### src/rtl/dsp_slice_pkg.sv
// Shared constants for the DSP slice multiplier path.
// Widths of the multiplier operands/products, the B operand split point used
// when the product is formed as two partial products, and the legal values of
// the MREG / USE_MULT configuration parameters.
package dsp_slice_pkg;

    localparam int AMULT_W = 25;
    localparam int BMULT_W = 18;
    localparam int M_W     = 43;
    localparam int B_SPLIT = 9;

    localparam int MREG_COMB = 0;
    localparam int MREG_REG  = 1;

    localparam string USE_MULT_MULTIPLY = "MULTIPLY";
    localparam string USE_MULT_NONE     = "NONE";

    // Sign-extend the 25-bit multiplicand to the full product width.
    function automatic logic [M_W-1:0] sext_amult(input logic [AMULT_W-1:0] a);
        return {{(M_W-AMULT_W){a[AMULT_W-1]}}, a};
    endfunction

    // Sign-extend the 18-bit multiplier to the full product width.
    function automatic logic [M_W-1:0] sext_bmult(input logic [BMULT_W-1:0] b);
        return {{(M_W-BMULT_W){b[BMULT_W-1]}}, b};
    endfunction

endpackage

### src/rtl/mult_stage_pp_gen.sv
// mult_pp_gen: combinational product generator for the multiplier stage.
// Build option: MULT_STAGE_PARTIAL_PRODUCTS_EN
//   defined   -> M1 = A * signed(B[17:9]) << 9, M2 = A * unsigned(B[8:0])
//   undefined -> M1 = full product, M2 = 0
// In both builds M1 + M2 (mod 2^43) equals the exact signed product and
// MSIGN is the sign bit of that product.
module mult_pp_gen
    import dsp_slice_pkg::*;
(
    input  logic [AMULT_W-1:0] amult,
    input  logic [BMULT_W-1:0] bmult,
    output logic [M_W-1:0]     m1,
    output logic [M_W-1:0]     m2,
    output logic               msign
);

    logic [M_W-1:0] a_ext;
    logic [M_W-1:0] b_ext;
    logic [M_W-1:0] full_prod;

    assign a_ext = sext_amult(amult);
    assign b_ext = sext_bmult(bmult);

    // 43-bit truncated multiply of sign-extended operands is the exact product,
    // since a 25x18 signed product always fits in 43 bits.
    assign full_prod = a_ext * b_ext;
    assign msign     = full_prod[M_W-1];

`ifdef MULT_STAGE_PARTIAL_PRODUCTS_EN
    logic [M_W-1:0] b_hi_ext;
    logic [M_W-1:0] b_lo_ext;
    logic [M_W-1:0] hi_prod;

    // Upper slice of B carries the sign; lower slice is a plain magnitude.
    assign b_hi_ext = {{(M_W-(BMULT_W-B_SPLIT)){bmult[BMULT_W-1]}}, bmult[BMULT_W-1:B_SPLIT]};
    assign b_lo_ext = {{(M_W-B_SPLIT){1'b0}}, bmult[B_SPLIT-1:0]};
    assign hi_prod  = a_ext * b_hi_ext;

    assign m1 = hi_prod << B_SPLIT;
    assign m2 = a_ext * b_lo_ext;
`else
    assign m1 = full_prod;
    assign m2 = '0;
`endif

endmodule

### src/rtl/mult_stage.sv
// mult_stage: signed 25x18 multiplier stage with optional M pipeline register.
// Build option: MULT_STAGE_PARTIAL_PRODUCTS_EN selects the two-partial-product
// form of M1/M2 (see mult_pp_gen); the sum M1 + M2 is the product either way.
// MREG = 1 registers M1/M2/MSIGN (CEM enable, RSTM synchronous clear with
// priority); MREG = 0 passes the combinational result straight through.
// USE_MULT = "NONE" forces all outputs to zero.
module mult_stage
    import dsp_slice_pkg::*;
#(
    parameter int    MREG     = 1,
    parameter string USE_MULT = "MULTIPLY"
) (
    input  logic               clk,
    input  logic               RSTM,
    input  logic               CEM,
    input  logic [AMULT_W-1:0] AMULT,
    input  logic [BMULT_W-1:0] BMULT,
    output logic [M_W-1:0]     M1,
    output logic [M_W-1:0]     M2,
    output logic               MSIGN
);

    localparam bit MULT_EN = (USE_MULT == USE_MULT_MULTIPLY);

    // Reject unsupported configurations at elaboration time.
    generate
        if ((MREG != MREG_COMB) && (MREG != MREG_REG)) begin : g_bad_mreg
            $error("mult_stage: MREG must be 0 or 1");
        end
        if ((USE_MULT != USE_MULT_MULTIPLY) && (USE_MULT != USE_MULT_NONE)) begin : g_bad_use_mult
            $error("mult_stage: USE_MULT must be \"MULTIPLY\" or \"NONE\"");
        end
    endgenerate

    logic [M_W-1:0] pp_m1;
    logic [M_W-1:0] pp_m2;
    logic           pp_msign;

    mult_pp_gen u_pp_gen (
        .amult (AMULT),
        .bmult (BMULT),
        .m1    (pp_m1),
        .m2    (pp_m2),
        .msign (pp_msign)
    );

    logic [M_W-1:0] m1_next;
    logic [M_W-1:0] m2_next;
    logic           msign_next;

    // Gate the product to zero when the multiplier is disabled.
    always_comb begin
        m1_next    = '0;
        m2_next    = '0;
        msign_next = 1'b0;
        if (MULT_EN) begin
            m1_next    = pp_m1;
            m2_next    = pp_m2;
            msign_next = pp_msign;
        end
    end

    logic [M_W-1:0] m1_reg;
    logic [M_W-1:0] m2_reg;
    logic           msign_reg;

    // M pipeline register: clear has priority over the clock enable.
    always_ff @(posedge clk) begin
        if (RSTM) begin
            m1_reg    <= '0;
            m2_reg    <= '0;
            msign_reg <= 1'b0;
        end else if (CEM) begin
            m1_reg    <= m1_next;
            m2_reg    <= m2_next;
            msign_reg <= msign_next;
        end
    end

    // Output select: registered or combinational path.
    generate
        if (MREG == MREG_REG) begin : g_mreg
            assign M1    = m1_reg;
            assign M2    = m2_reg;
            assign MSIGN = msign_reg;
        end else begin : g_comb
            assign M1    = m1_next;
            assign M2    = m2_next;
            assign MSIGN = msign_next;
        end
    endgenerate

endmodule
### config.mk
export PLATFORM = ihp-sg13g2
export DESIGN_NAME = mult_stage
export DESIGN_NICKNAME = d
export VERILOG_FILES = /design/src/rtl/dsp_slice_pkg.sv /design/src/rtl/mult_stage_pp_gen.sv /design/src/rtl/mult_stage.sv
export SDC_FILE = /design/constraint.sdc
export NUM_CORES = 1
export LEC_CHECK = 0
export ABC_AREA = 1
export BUFFER_PORTS_ARGS = -buffer_cell sg13g2_buf_2
export CAP_MARGIN = 30
export CORE_MARGIN = 20
export CORE_UTILIZATION = 40
export CTS_CLUSTER_DIAMETER = 30
export CTS_CLUSTER_SIZE = 5
export DETAILED_ROUTE_END_ITERATION = 8
export GPL_ROUTABILITY_DRIVEN = 0
export PLACE_DENSITY = 0.67
export SLEW_MARGIN = 10
export SYNTH_ARGS = -nofsm -noshare
export SYNTH_HDL_FRONTEND = slang
export SYNTH_SLANG_ARGS = --single-unit
### constraint.sdc
create_clock -name clk -period 4.8 [get_ports clk]
set_clock_uncertainty 0.1 [all_clocks]
set_input_delay 0.24 -clock clk [delete_from_list [all_inputs] [get_ports clk]]
set_output_delay 0.24 -clock clk [all_outputs]
set_load 0.05 [all_outputs]
### After elaboration in Yosys (flattened, before gate mapping)

Index checks and enable logic that the tools add are counted.
Widths: inputs -> output; s select.

* multiply operators: 1

Operator list (count)
* $mul 25x18->43: 1

* output and inout port bits: 87
* input port bits: 46
* logic and storage cells: 3
* bits in registers: 44

### Logic depth before layout (Yosys ltp)

Gate-level depths: netlist of the first run.

* depth after elaboration: 1
* gate-level depth with buffers: 61
* mapped depth without buffers: 60

### Cells and area by module

Synthesis of the first run repeated with hierarchy kept, for this count alone.

* cell total of the unflattened synthesis: 4077
* area total of the unflattened synthesis: 42512.6 µm²

By module, submodules not included
* mult_pp_gen: seq. area each 0.0 µm², cells each 3437, area an instance 33700.0 µm², times used 1
* mult_stage: seq. area each 4262.0 µm², cells each 640, area an instance 8812.5 µm², times used 1

### Least setup slack after synthesis of the first run

No wires, ideal clock.

* path type: input to register
* from: input port AMULT[0]
* to: register m1_reg[41] (netlist: M1[41])
* arrival: 3739 ps
* path slack: 843 ps
* stages: 47
* buffers on the path: 4
* cell sequence: buf_8 > buf_16 > inv_2 > nand2_2 > or2_1 > buf_2 > nand3b_1 > and2_1 > xnor2_1 > a21o_1 > xor2_1 > xor2_1 > xor2_1 > xnor2_1 > xnor2_1 > xor2_1 > xnor2_1 > xnor2_1 > (+11 left out) > nand2_2 > nand2_2 > nand2_1 > nand3_1 > nand2_2 > nand4_1 > nand2_2 > nand3_1 > nand2_2 > nand2_2 > nand2_2 > nand2_2 > nand2_2 > nand2_2 > nand2_1 > nand2b_1 > nor2b_1 > nor2b_2

* longest elaborated chain between the ends: 1

RTL lines
* from (decl): line mult_stage.sv:16 `input logic [AMULT_W-1:0] AMULT,`
* $mul 25x18->43: line mult_stage_pp_gen.sv:26 `assign full_prod = a_ext * b_ext;`
* to (signal assigned): line mult_stage.sv:74 `m1_reg <= m1_next;`
* to (decl): line mult_stage.sv:63 `logic [M_W-1:0] m1_reg;`

Every way passes these cells.
A chain may end at the register's enable or synchronous reset.

### Worst setup path in the final report of the first run

* from: input port BMULT[17]
* to: register m1_reg[41] (netlist: M1[41])

* longest elaborated chain between the ends: 1

RTL lines
* from (decl): line mult_stage.sv:17 `input logic [BMULT_W-1:0] BMULT,`
* $mul 25x18->43: line mult_stage_pp_gen.sv:26

Every way passes these cells.

==> results of run 1 <==
-- kinds of logic after synthesis --
family / count (synthesis)
AO/OA/AOI/OAI: 548
other: 2
flip-flops: 43
buffers and inverters: 593
AND/OR/NAND/NOR: 1621
XOR/XNOR: 816
-- through the flow --
stage	hold WS (ns)	utilization	area [um^2]	std cells	TNS, ns
global placement	0.2126	0.4115	37330	3750	0
global route	0.1891	0.4220	38290	3804	-0.01646
CTS	0.1802	0.4163	37770	3764	0
floorplan	0.2662	-	37680	3707	0
finish	0.1932	0.4220	38290	3804	0
detailed placement	0.2135	0.4115	37330	3750	0
-- Yosys cell counts (103+ instances only) --
| master | count | area [um^2] |
|---|---|---|
| nand2_1 | 752 | 5458 |
| nand3_1 | 137 | 1243 |
| nor2_1 | 272 | 1974 |
| xor2_1 | 403 | 5850 |
| inv_1 | 381 | 2074 |
| nand2b_1 | 103 | 934.4 |
| xnor2_1 | 413 | 5995 |
| a21oi_1 | 272 | 2468 |
| and2_1 | 129 | 1170 |
| nand2_2 | 103 | 1121 |
| o21ai_1 | 138 | 1252 |
| a21o_1 | 111 | 1410 |
-- worst max-delay path by stage --
stage | to | slack, ns | cells past startpoint
2_1_floorplan | M1[41] | 0.84 | 47
3_3_place_gp | M1[41] | 0.24 | 49
3_5_place_dp | M1[41] | 0.21 | 52
4_1_cts | M1[41] | 0.38 | 52
5_1_grt | M1[41] | -0.02 | 52
6_report | M1[41] | 0.41 | 45
-- timing repair --
item / CTS / global route
setup buffers: 0 / 40
endpoints found under the setup margin: 0 / 4
resized for setup: 0 / 52
-- worst reg2reg max path: stages, from the launching register on --
cell and delay (ns):
dfrbpq_1 0.19, inv_1 0.04, a21oi_1 0.11, nor2b_2 0.12
-- per-layer routing --
metal / vias up / GRT usage / share of wire
Metal5: - / 0 / 0.00020
Metal1: 11380 / - / -
Metal2: 8697 / 0.2022 / 0.57
Metal3: 243 / 0.1246 / 0.41
Metal4: 3 / 0.0001430 / 0.023
-- final cells by class --
class | count | area (um^2) | area share
Multi-Input combinational cell | 2985 | 30440 | 0.7950
Clock inverter | 5 | 27.22 | 0.0007107
Timing Repair Buffer | 286 | 2538 | 0.06629
Tie cell | 86 | 624.2 | 0.01630
Inverter | 390 | 2145 | 0.05601
Clock buffer | 9 | 408.2 | 0.01066
Sequential cell | 43 | 2107 | 0.05501
==> impl_results.md, run 1 <==
* Status: complete, no violations
* CTS H-tree lvls at 3
* Worst EP required at about 4.8 ns
* Final setup viols at 0
* Post-layout min period at around 4.4 ns
* Fillcell total at about 6200
* Critical Path Max Stage Delay at around 0.19 ns
* Max Buffers Root-to-Sink at 2
* Full die area at 118600 um^2
* Die Ht at 344.4 um
* Worst min path class: input pin to register
* Worst-Skew Late Latency at 0.16 ns
* Pre-CTS WS at between 0.2 and 0.25 ns
* # IOs at approximately 130
* Max reg flops at 43
* Tapcells at 0
* Num Clock Sinks at 43
* Share of cells above drive strength 1 at 0.07650
* Sequential fraction of the synthesis area at 0.05683
* Top FF cell, synth: dfrbpq_1
* CP max FO at 5
* Post-synthesis xor/xnor area fraction at 0.3195
* Final antenna-violating net count at 0
* GRT overflow at 0
* Syn avg cell area at 10.23 um^2
* R2R setup slack at 4.13 ns
* Reg2reg path depth at 3
* Fmax at 0.2279 GHz
* Final setup margin at approximately 0.41 ns
* Hold buffer count at CTS at 0
* Largest family of logic cells by synthesized area: simple AND/OR/NAND/NOR gates
* Post-DR wirelength/cell at about 19 um
* Mapped Area at between 30000 and 40000 um^2
* Reg2reg start: M1[41]
* Drt first pass iters at 5
* Max-fanout violation count at 0
* Critical path arrival at 4.33 ns
* Number of antenna violations at the first check in global routing at 0
* Endpoint class of the critical path: register
* Row count at 79
* Dpl hpwl at about 65000 um
* Seq cells post-synth at between 40 and 50
* Synthesis-to-layout area growth at 3.299%
* Hold Vio Cnt, Final at 0
* Vias in the first global route at a little under 20000
* Cell repeated most along the worst path: nand2_2
* Post-synthesis compound-gate area fraction at 0.1469
* # DRC at 0
* Commonest non-fill, non-tap cell in the layout: nand2_1
* WL Metal2 at 41750 um
* CTS Buf Count at 9
* Worst R2R End: M1[41]
* Relative slew slack at 0.8509
* Top delay family on crit path: simple AND/OR/NAND/NOR gates
* Fin nets at a little under 4000
* Die W at ~340 um
* Initial Util at 0.4086
* Via count at just over 20000
* Hold Path Origin: CEM
* Metal3 wire len at 30330 um
* Post-synth cell types at 33
* Final worst-path cycle share at 0.9141
* Mux cell area share after synthesis at 0
* Clock Pin Slew Worst Setup and Hold Paths at 0.02 ns
* Startpoint types: input pin
* PortBufs at 89
* Max Cap Viol at 0
* Initial DRC Count at ~860
* CTS tree: built
* Crit path kind: input pin to register
* Hold Crit Depth at 2
* Slowest CP cell: xor2_1
* Inserted Diodes at 0
* Metal4 wire length at about 1700 um
* Synth warn at 1
* Max-slew violations at 0
* Worst path bufs/invs at 4
* Hold endpoint: M1[32]
* Vias per cell at 5.343
* Cells after synthesis at approximately 3600
* First-pass GRT wire length at 117300 um
* Most frequent cells in the layout: nand2_1, xnor2_1, xor2_1
* Core Box Area at 90730 um^2
* Total Wirelength at around 74000 um
* Simple logic cell fraction of the synthesized area at 0.3535
* Overall Global Routing Usage at 0.07983
* Largest net degree at the start of global routing at 9
* Critical Path Source: BMULT[17]
* Actual slew at the worst max-slew pin at approximately 0.37 ns
* CTS root buffer: buf_16
Power of run 1 is not shown: default switching activity piles up to over one toggle a cycle in this logic, so the estimate is an artifact.
==> run 2, diff against run 1 <==
- RECOVER_POWER: default -> 100
==> run 2 against run 1 <==
Compared with the run above: routed wire length is 0.20% lower; via count increased by 0.13%; first-iteration DRC count fell by 6.3%; design area fell by 0.21%; largest cell class unchanged; highest routed layer unchanged.
==> impl_results.md, run 2 (synthesis gave the netlist of run 1 again) <==
* Relative slew slack at 0.8509
* # IOs at 133
* CTS root buffer: buf_16
* Startpoint types: input pin
* CTS tree: built
* Crit path kind: input pin to register
* Max Cap Viol at 0
* Hold Crit Depth at 3
* Number of antenna violations at the first check in global routing at 0
* Status: complete, no violations
* Metal4 wire length at 1715 um
* Commonest non-fill, non-tap cell in the layout: nand2_1
* CTS H-tree lvls at 3
* Fin nets at 3847
* Worst-Skew Late Latency at between 0.15 and 0.2 ns
* Hold Path Origin: RSTM
* Max-slew violations at 0
* Vias per cell at ~5.3
* Initial DRC Count at between 800 and 900
* First-pass GRT wire length at around 120000 um
* CTS Buf Count at 9
* Final setup viols at 0
* Max Buffers Root-to-Sink at 2
* Share of cells above drive strength 1 at 0.06467
* Vias in the first global route at about 20000
* Full die area at 118600 um^2
* Most frequent cells in the layout: nand2_1, xnor2_1, xor2_1
* Final setup margin at roughly 0.4 ns
* Tapcells at 0
* Clock Pin Slew Worst Setup and Hold Paths at approximately 0.02 ns
* CP max FO at 5
* Synthesis-to-layout area growth at 3.079%
* Dpl cells at 3750
* Slowest CP cell: xor2_1
* Final worst-path cycle share at 0.9142
* Dpl hpwl at approximately 65000 um
* Worst EP required at approximately 4.8 ns
* Reg2reg start: M1[41]
* Cell repeated most along the worst path: nand2_2
* Post-DR wirelength/cell at between 15 and 20 um
* Hold Slack at ~0.19 ns
* Die Ht at 344.4 um
* Worst min path class: input pin to register
* Hold buffer count at CTS at 0
* Row count at 79
* Die W at roughly 340 um
* WL Metal2 at 41670 um
* Num Clock Sinks at 43
* Max reg flops at 43
* Critical path arrival at 4.34 ns
* Fmax at between 0.2 and 0.25 GHz
* Largest net degree at the start of global routing at 9
* Initial Util at 0.4086
* Actual slew at the worst max-slew pin at 0.3738 ns
* Pre-CTS WS at 0.2081 ns
* Reg2reg path depth at 3
* GRT overflow at 0
* Hold Vio Cnt, Final at 0
* R2R setup slack at just over 4 ns
* Post-layout min period at roughly 4.4 ns
* Overall Global Routing Usage at 0.07983
* Final Core Density at 0.4211
* Endpoint class of the critical path: register
* Inserted Diodes at 0
* Drt first pass iters at 5
* Final antenna-violating net count at 0
* Metal3 wire len at slightly above 30000 um
* Critical Path Max Stage Delay at approximately 0.19 ns
* Core Box Area at 90730 um^2
* Total Wirelength at 73630 um
* PortBufs at 89
* Cell Count, Final, Fillers Out at ~3800
* Critical Path Source: BMULT[17]
* Via count at roughly 20000
* # DRC at 0
* Max-fanout violation count at 0
-- run 2: worst paths after layout --
check                end
setup / recovery  M1[41]
hold / removal    M1[41]
setup reg to reg  M1[41]
hold reg to reg   M1[16]
-- run 2: timing repair --
item | in CTS | in global routing
setup buffers | 0 | 40
gates resized for setup | 0 | 52
setup endpoints to repair | 0 | 4
-- run 2: per-layer routing --
layer | share of wire | GRT usage
Metal2 | 0.57 | 0.2022
Metal5 | 0.00020 | 0
Metal3 | 0.41 | 0.1246
Metal4 | 0.023 | 0.0001430
-- run 2: worst max-delay path, delay by kind of cell --
family | cells | cell delay [ns]
AO/OA/AOI/OAI | 1 | 0.11
XOR/XNOR | 11 | 1.74
buffers and inverters | 4 | 0.38
AND/OR/NAND/NOR | 29 | 1.90
-- run 2: final cells by class --
class                      instances  area, um^2
clock inverter                     5       27.22
inverter                         390        2145
tie                               86       624.2
fill                            6226       52520
multi-input combinational       2985       30440
clock buffer                       9       408.2
timing repair buffer             286        2457
sequential                        43        2107
-- run 2: metrics by stage --
stage | cell area (um^2) | TNS [ns]
finish | 38210 | 0
CTS | 37770 | 0
floorplan | 37680 | 0
global placement | 37330 | 0
global route | 38210 | -0.01645
detailed placement | 37330 | 0
Power of run 2 is left out for the same reason.
==> run 3, diff against run 2 <==
- clock period: 4.8 -> 4.3 ns (I/O delays scaled with it)
==> run 3 against run 2 <==
Compared with the run above: cell count increased by 9.8%; non-clock buffer count rose by 373; clock-buffer cell count is the same; core utilization is 4.4 points higher; largest cell class unchanged.
==> impl_results.md, run 3 (synthesis gave the netlist of run 1 again) <==
* Worst EP required at between 4 and 5 ns
* Via count at between 20000 and 25000
* Final worst-path cycle share at 0.9912
* Relative slew slack at 0.8676
* Multi-input gate area at about 31000 um^2
* Max Cap Viol at 0
* Largest net degree at the start of global routing at 9
* Num Clock Sinks at 43
* Startpoint types: input pin
* Fin nets at 4220
* Drt first pass iters at 4
* Most frequent cells in the layout: nand2_1, buf_1, xnor2_1
* GRT overflow at 0
* Critical Path Max Stage Delay at around 0.19 ns
* RSZ-0062 raised after global routing: yes
* Final setup viols at 0
* Slowest CP cell: xor2_1
* Vias in the first global route at a little over 20000
* Row count at 79
* Commonest non-fill, non-tap cell in the layout: nand2_1
* Dpl hpwl at between 60000 and 70000 um
* Number of antenna violations at the first check in global routing at 0
* Post-layout min period at 4.262 ns
* Max Buffers Root-to-Sink at 2
* CTS tree: built
* First-pass GRT wire length at 120000 um
* Final setup margin at 0.03789 ns
* Cell repeated most along the worst path: nand2_2
* Clock Pin Slew Worst Setup and Hold Paths at 0.02 ns
* CP max FO at 8
* Final antenna-violating net count at 0
* PortBufs at 89
* Tapcells at 0
* Die W at between 300 and 400 um
* Worst min path class: input pin to register
* Max reg flops at 43
* Core Box Area at approximately 90000 um^2
* Hold buffer count at CTS at 0
* Post-DR wirelength/cell at around 18 um
* Fillcell total at between 5000 and 6000
* Initial Util at 0.4086
* Vias per cell at 5.206
* # DRC at 0
* Max-fanout violation count at 0
* Max-slew violations at 0
* Critical path arrival at between 4 and 5 ns
* Full die area at around 120000 um^2
* Status: complete, no violations
* Hold Vio Cnt, Final at 0
* Total Wirelength at between 70000 and 80000 um
* CTS H-tree lvls at 3
* Pre-CTS WS at -0.05239 ns
* Share of cells above drive strength 1 at 0.08786
* FF+latch area at approximately 2100 um^2
* # IOs at about 130
* Die Ht at approximately 340 um
* Endpoint class of the critical path: register
* Overall Global Routing Usage at 0.08087
* Inserted Diodes at 0
* Actual slew at the worst max-slew pin at approximately 0.33 ns
* Worst-Skew Late Latency at 0.16 ns
* CTS root buffer: buf_16
* Synthesis-to-layout area growth at 13.93%
* Fmax at roughly 0.23 GHz
* Crit path kind: input pin to register
* CTS Buf Count at 9
* Initial DRC Count at slightly above 800
## run 3: area by class of cell
type | instances | area share
multi-input combinational | 2985 | 0.7273
timing repair buffer | 659 | 0.1467
inverter | 390 | 0.05108
sequential | 43 | 0.04988
tie | 86 | 0.01478
clock buffer | 9 | 0.009666
clock inverter | 5 | 0.0006444
## run 3: repair_timing
item                       4_1_cts  5_1_grt
setup endpoints to repair        0        9
setup buffers                    0      118
resized for setup                0      158
## run 3: stage by stage
stage	TNS, ns	util	std cells	instance area [um^2]	hold WS [ns]
finish	0	0.4655	4177	42230	0.1487
global route	-1.108	0.4655	4177	42230	0.1420
CTS	0	0.4463	4061	40500	0.1290
detailed placement	-0.09742	0.4415	4047	40060	0.2159
global placement	0	0.4415	4047	40060	0.2139
floorplan	0	-	3707	37680	0.2412
## run 3: per-layer routing
| layer | vias up | wire (um) | global-route usage |
|---|---|---|---|
| Metal5 | - | 44 | 0 |
| Metal2 | 9288 | 42340 | 0.1987 |
| Metal4 | 6 | 2050 | 0.0002860 |
| Metal3 | 300 | 32090 | 0.1310 |
| Metal1 | 12150 | - | - |
## run 3: path summary, 6_finish.rpt
check / start / endpoint / slack (ns) / cells after the start
setup / recovery: AMULT[2] / M1[42] / 0.04 / 48
hold / removal: CEM / M1[40] / 0.15 / 2
setup reg to reg: M1[41] / M1[41] / 3.66 / 3
hold reg to reg: M1[5] / M1[5] / 0.21 / 2
## run 3: critical path, delay by kind of cell
kind | cells | cell delay, ns
xor+xnor | 10 | 1.56
buf+inv | 7 | 0.56
compound gates | 2 | 0.22
simple gates | 29 | 1.68
Power of run 3 is left out for the same reason.
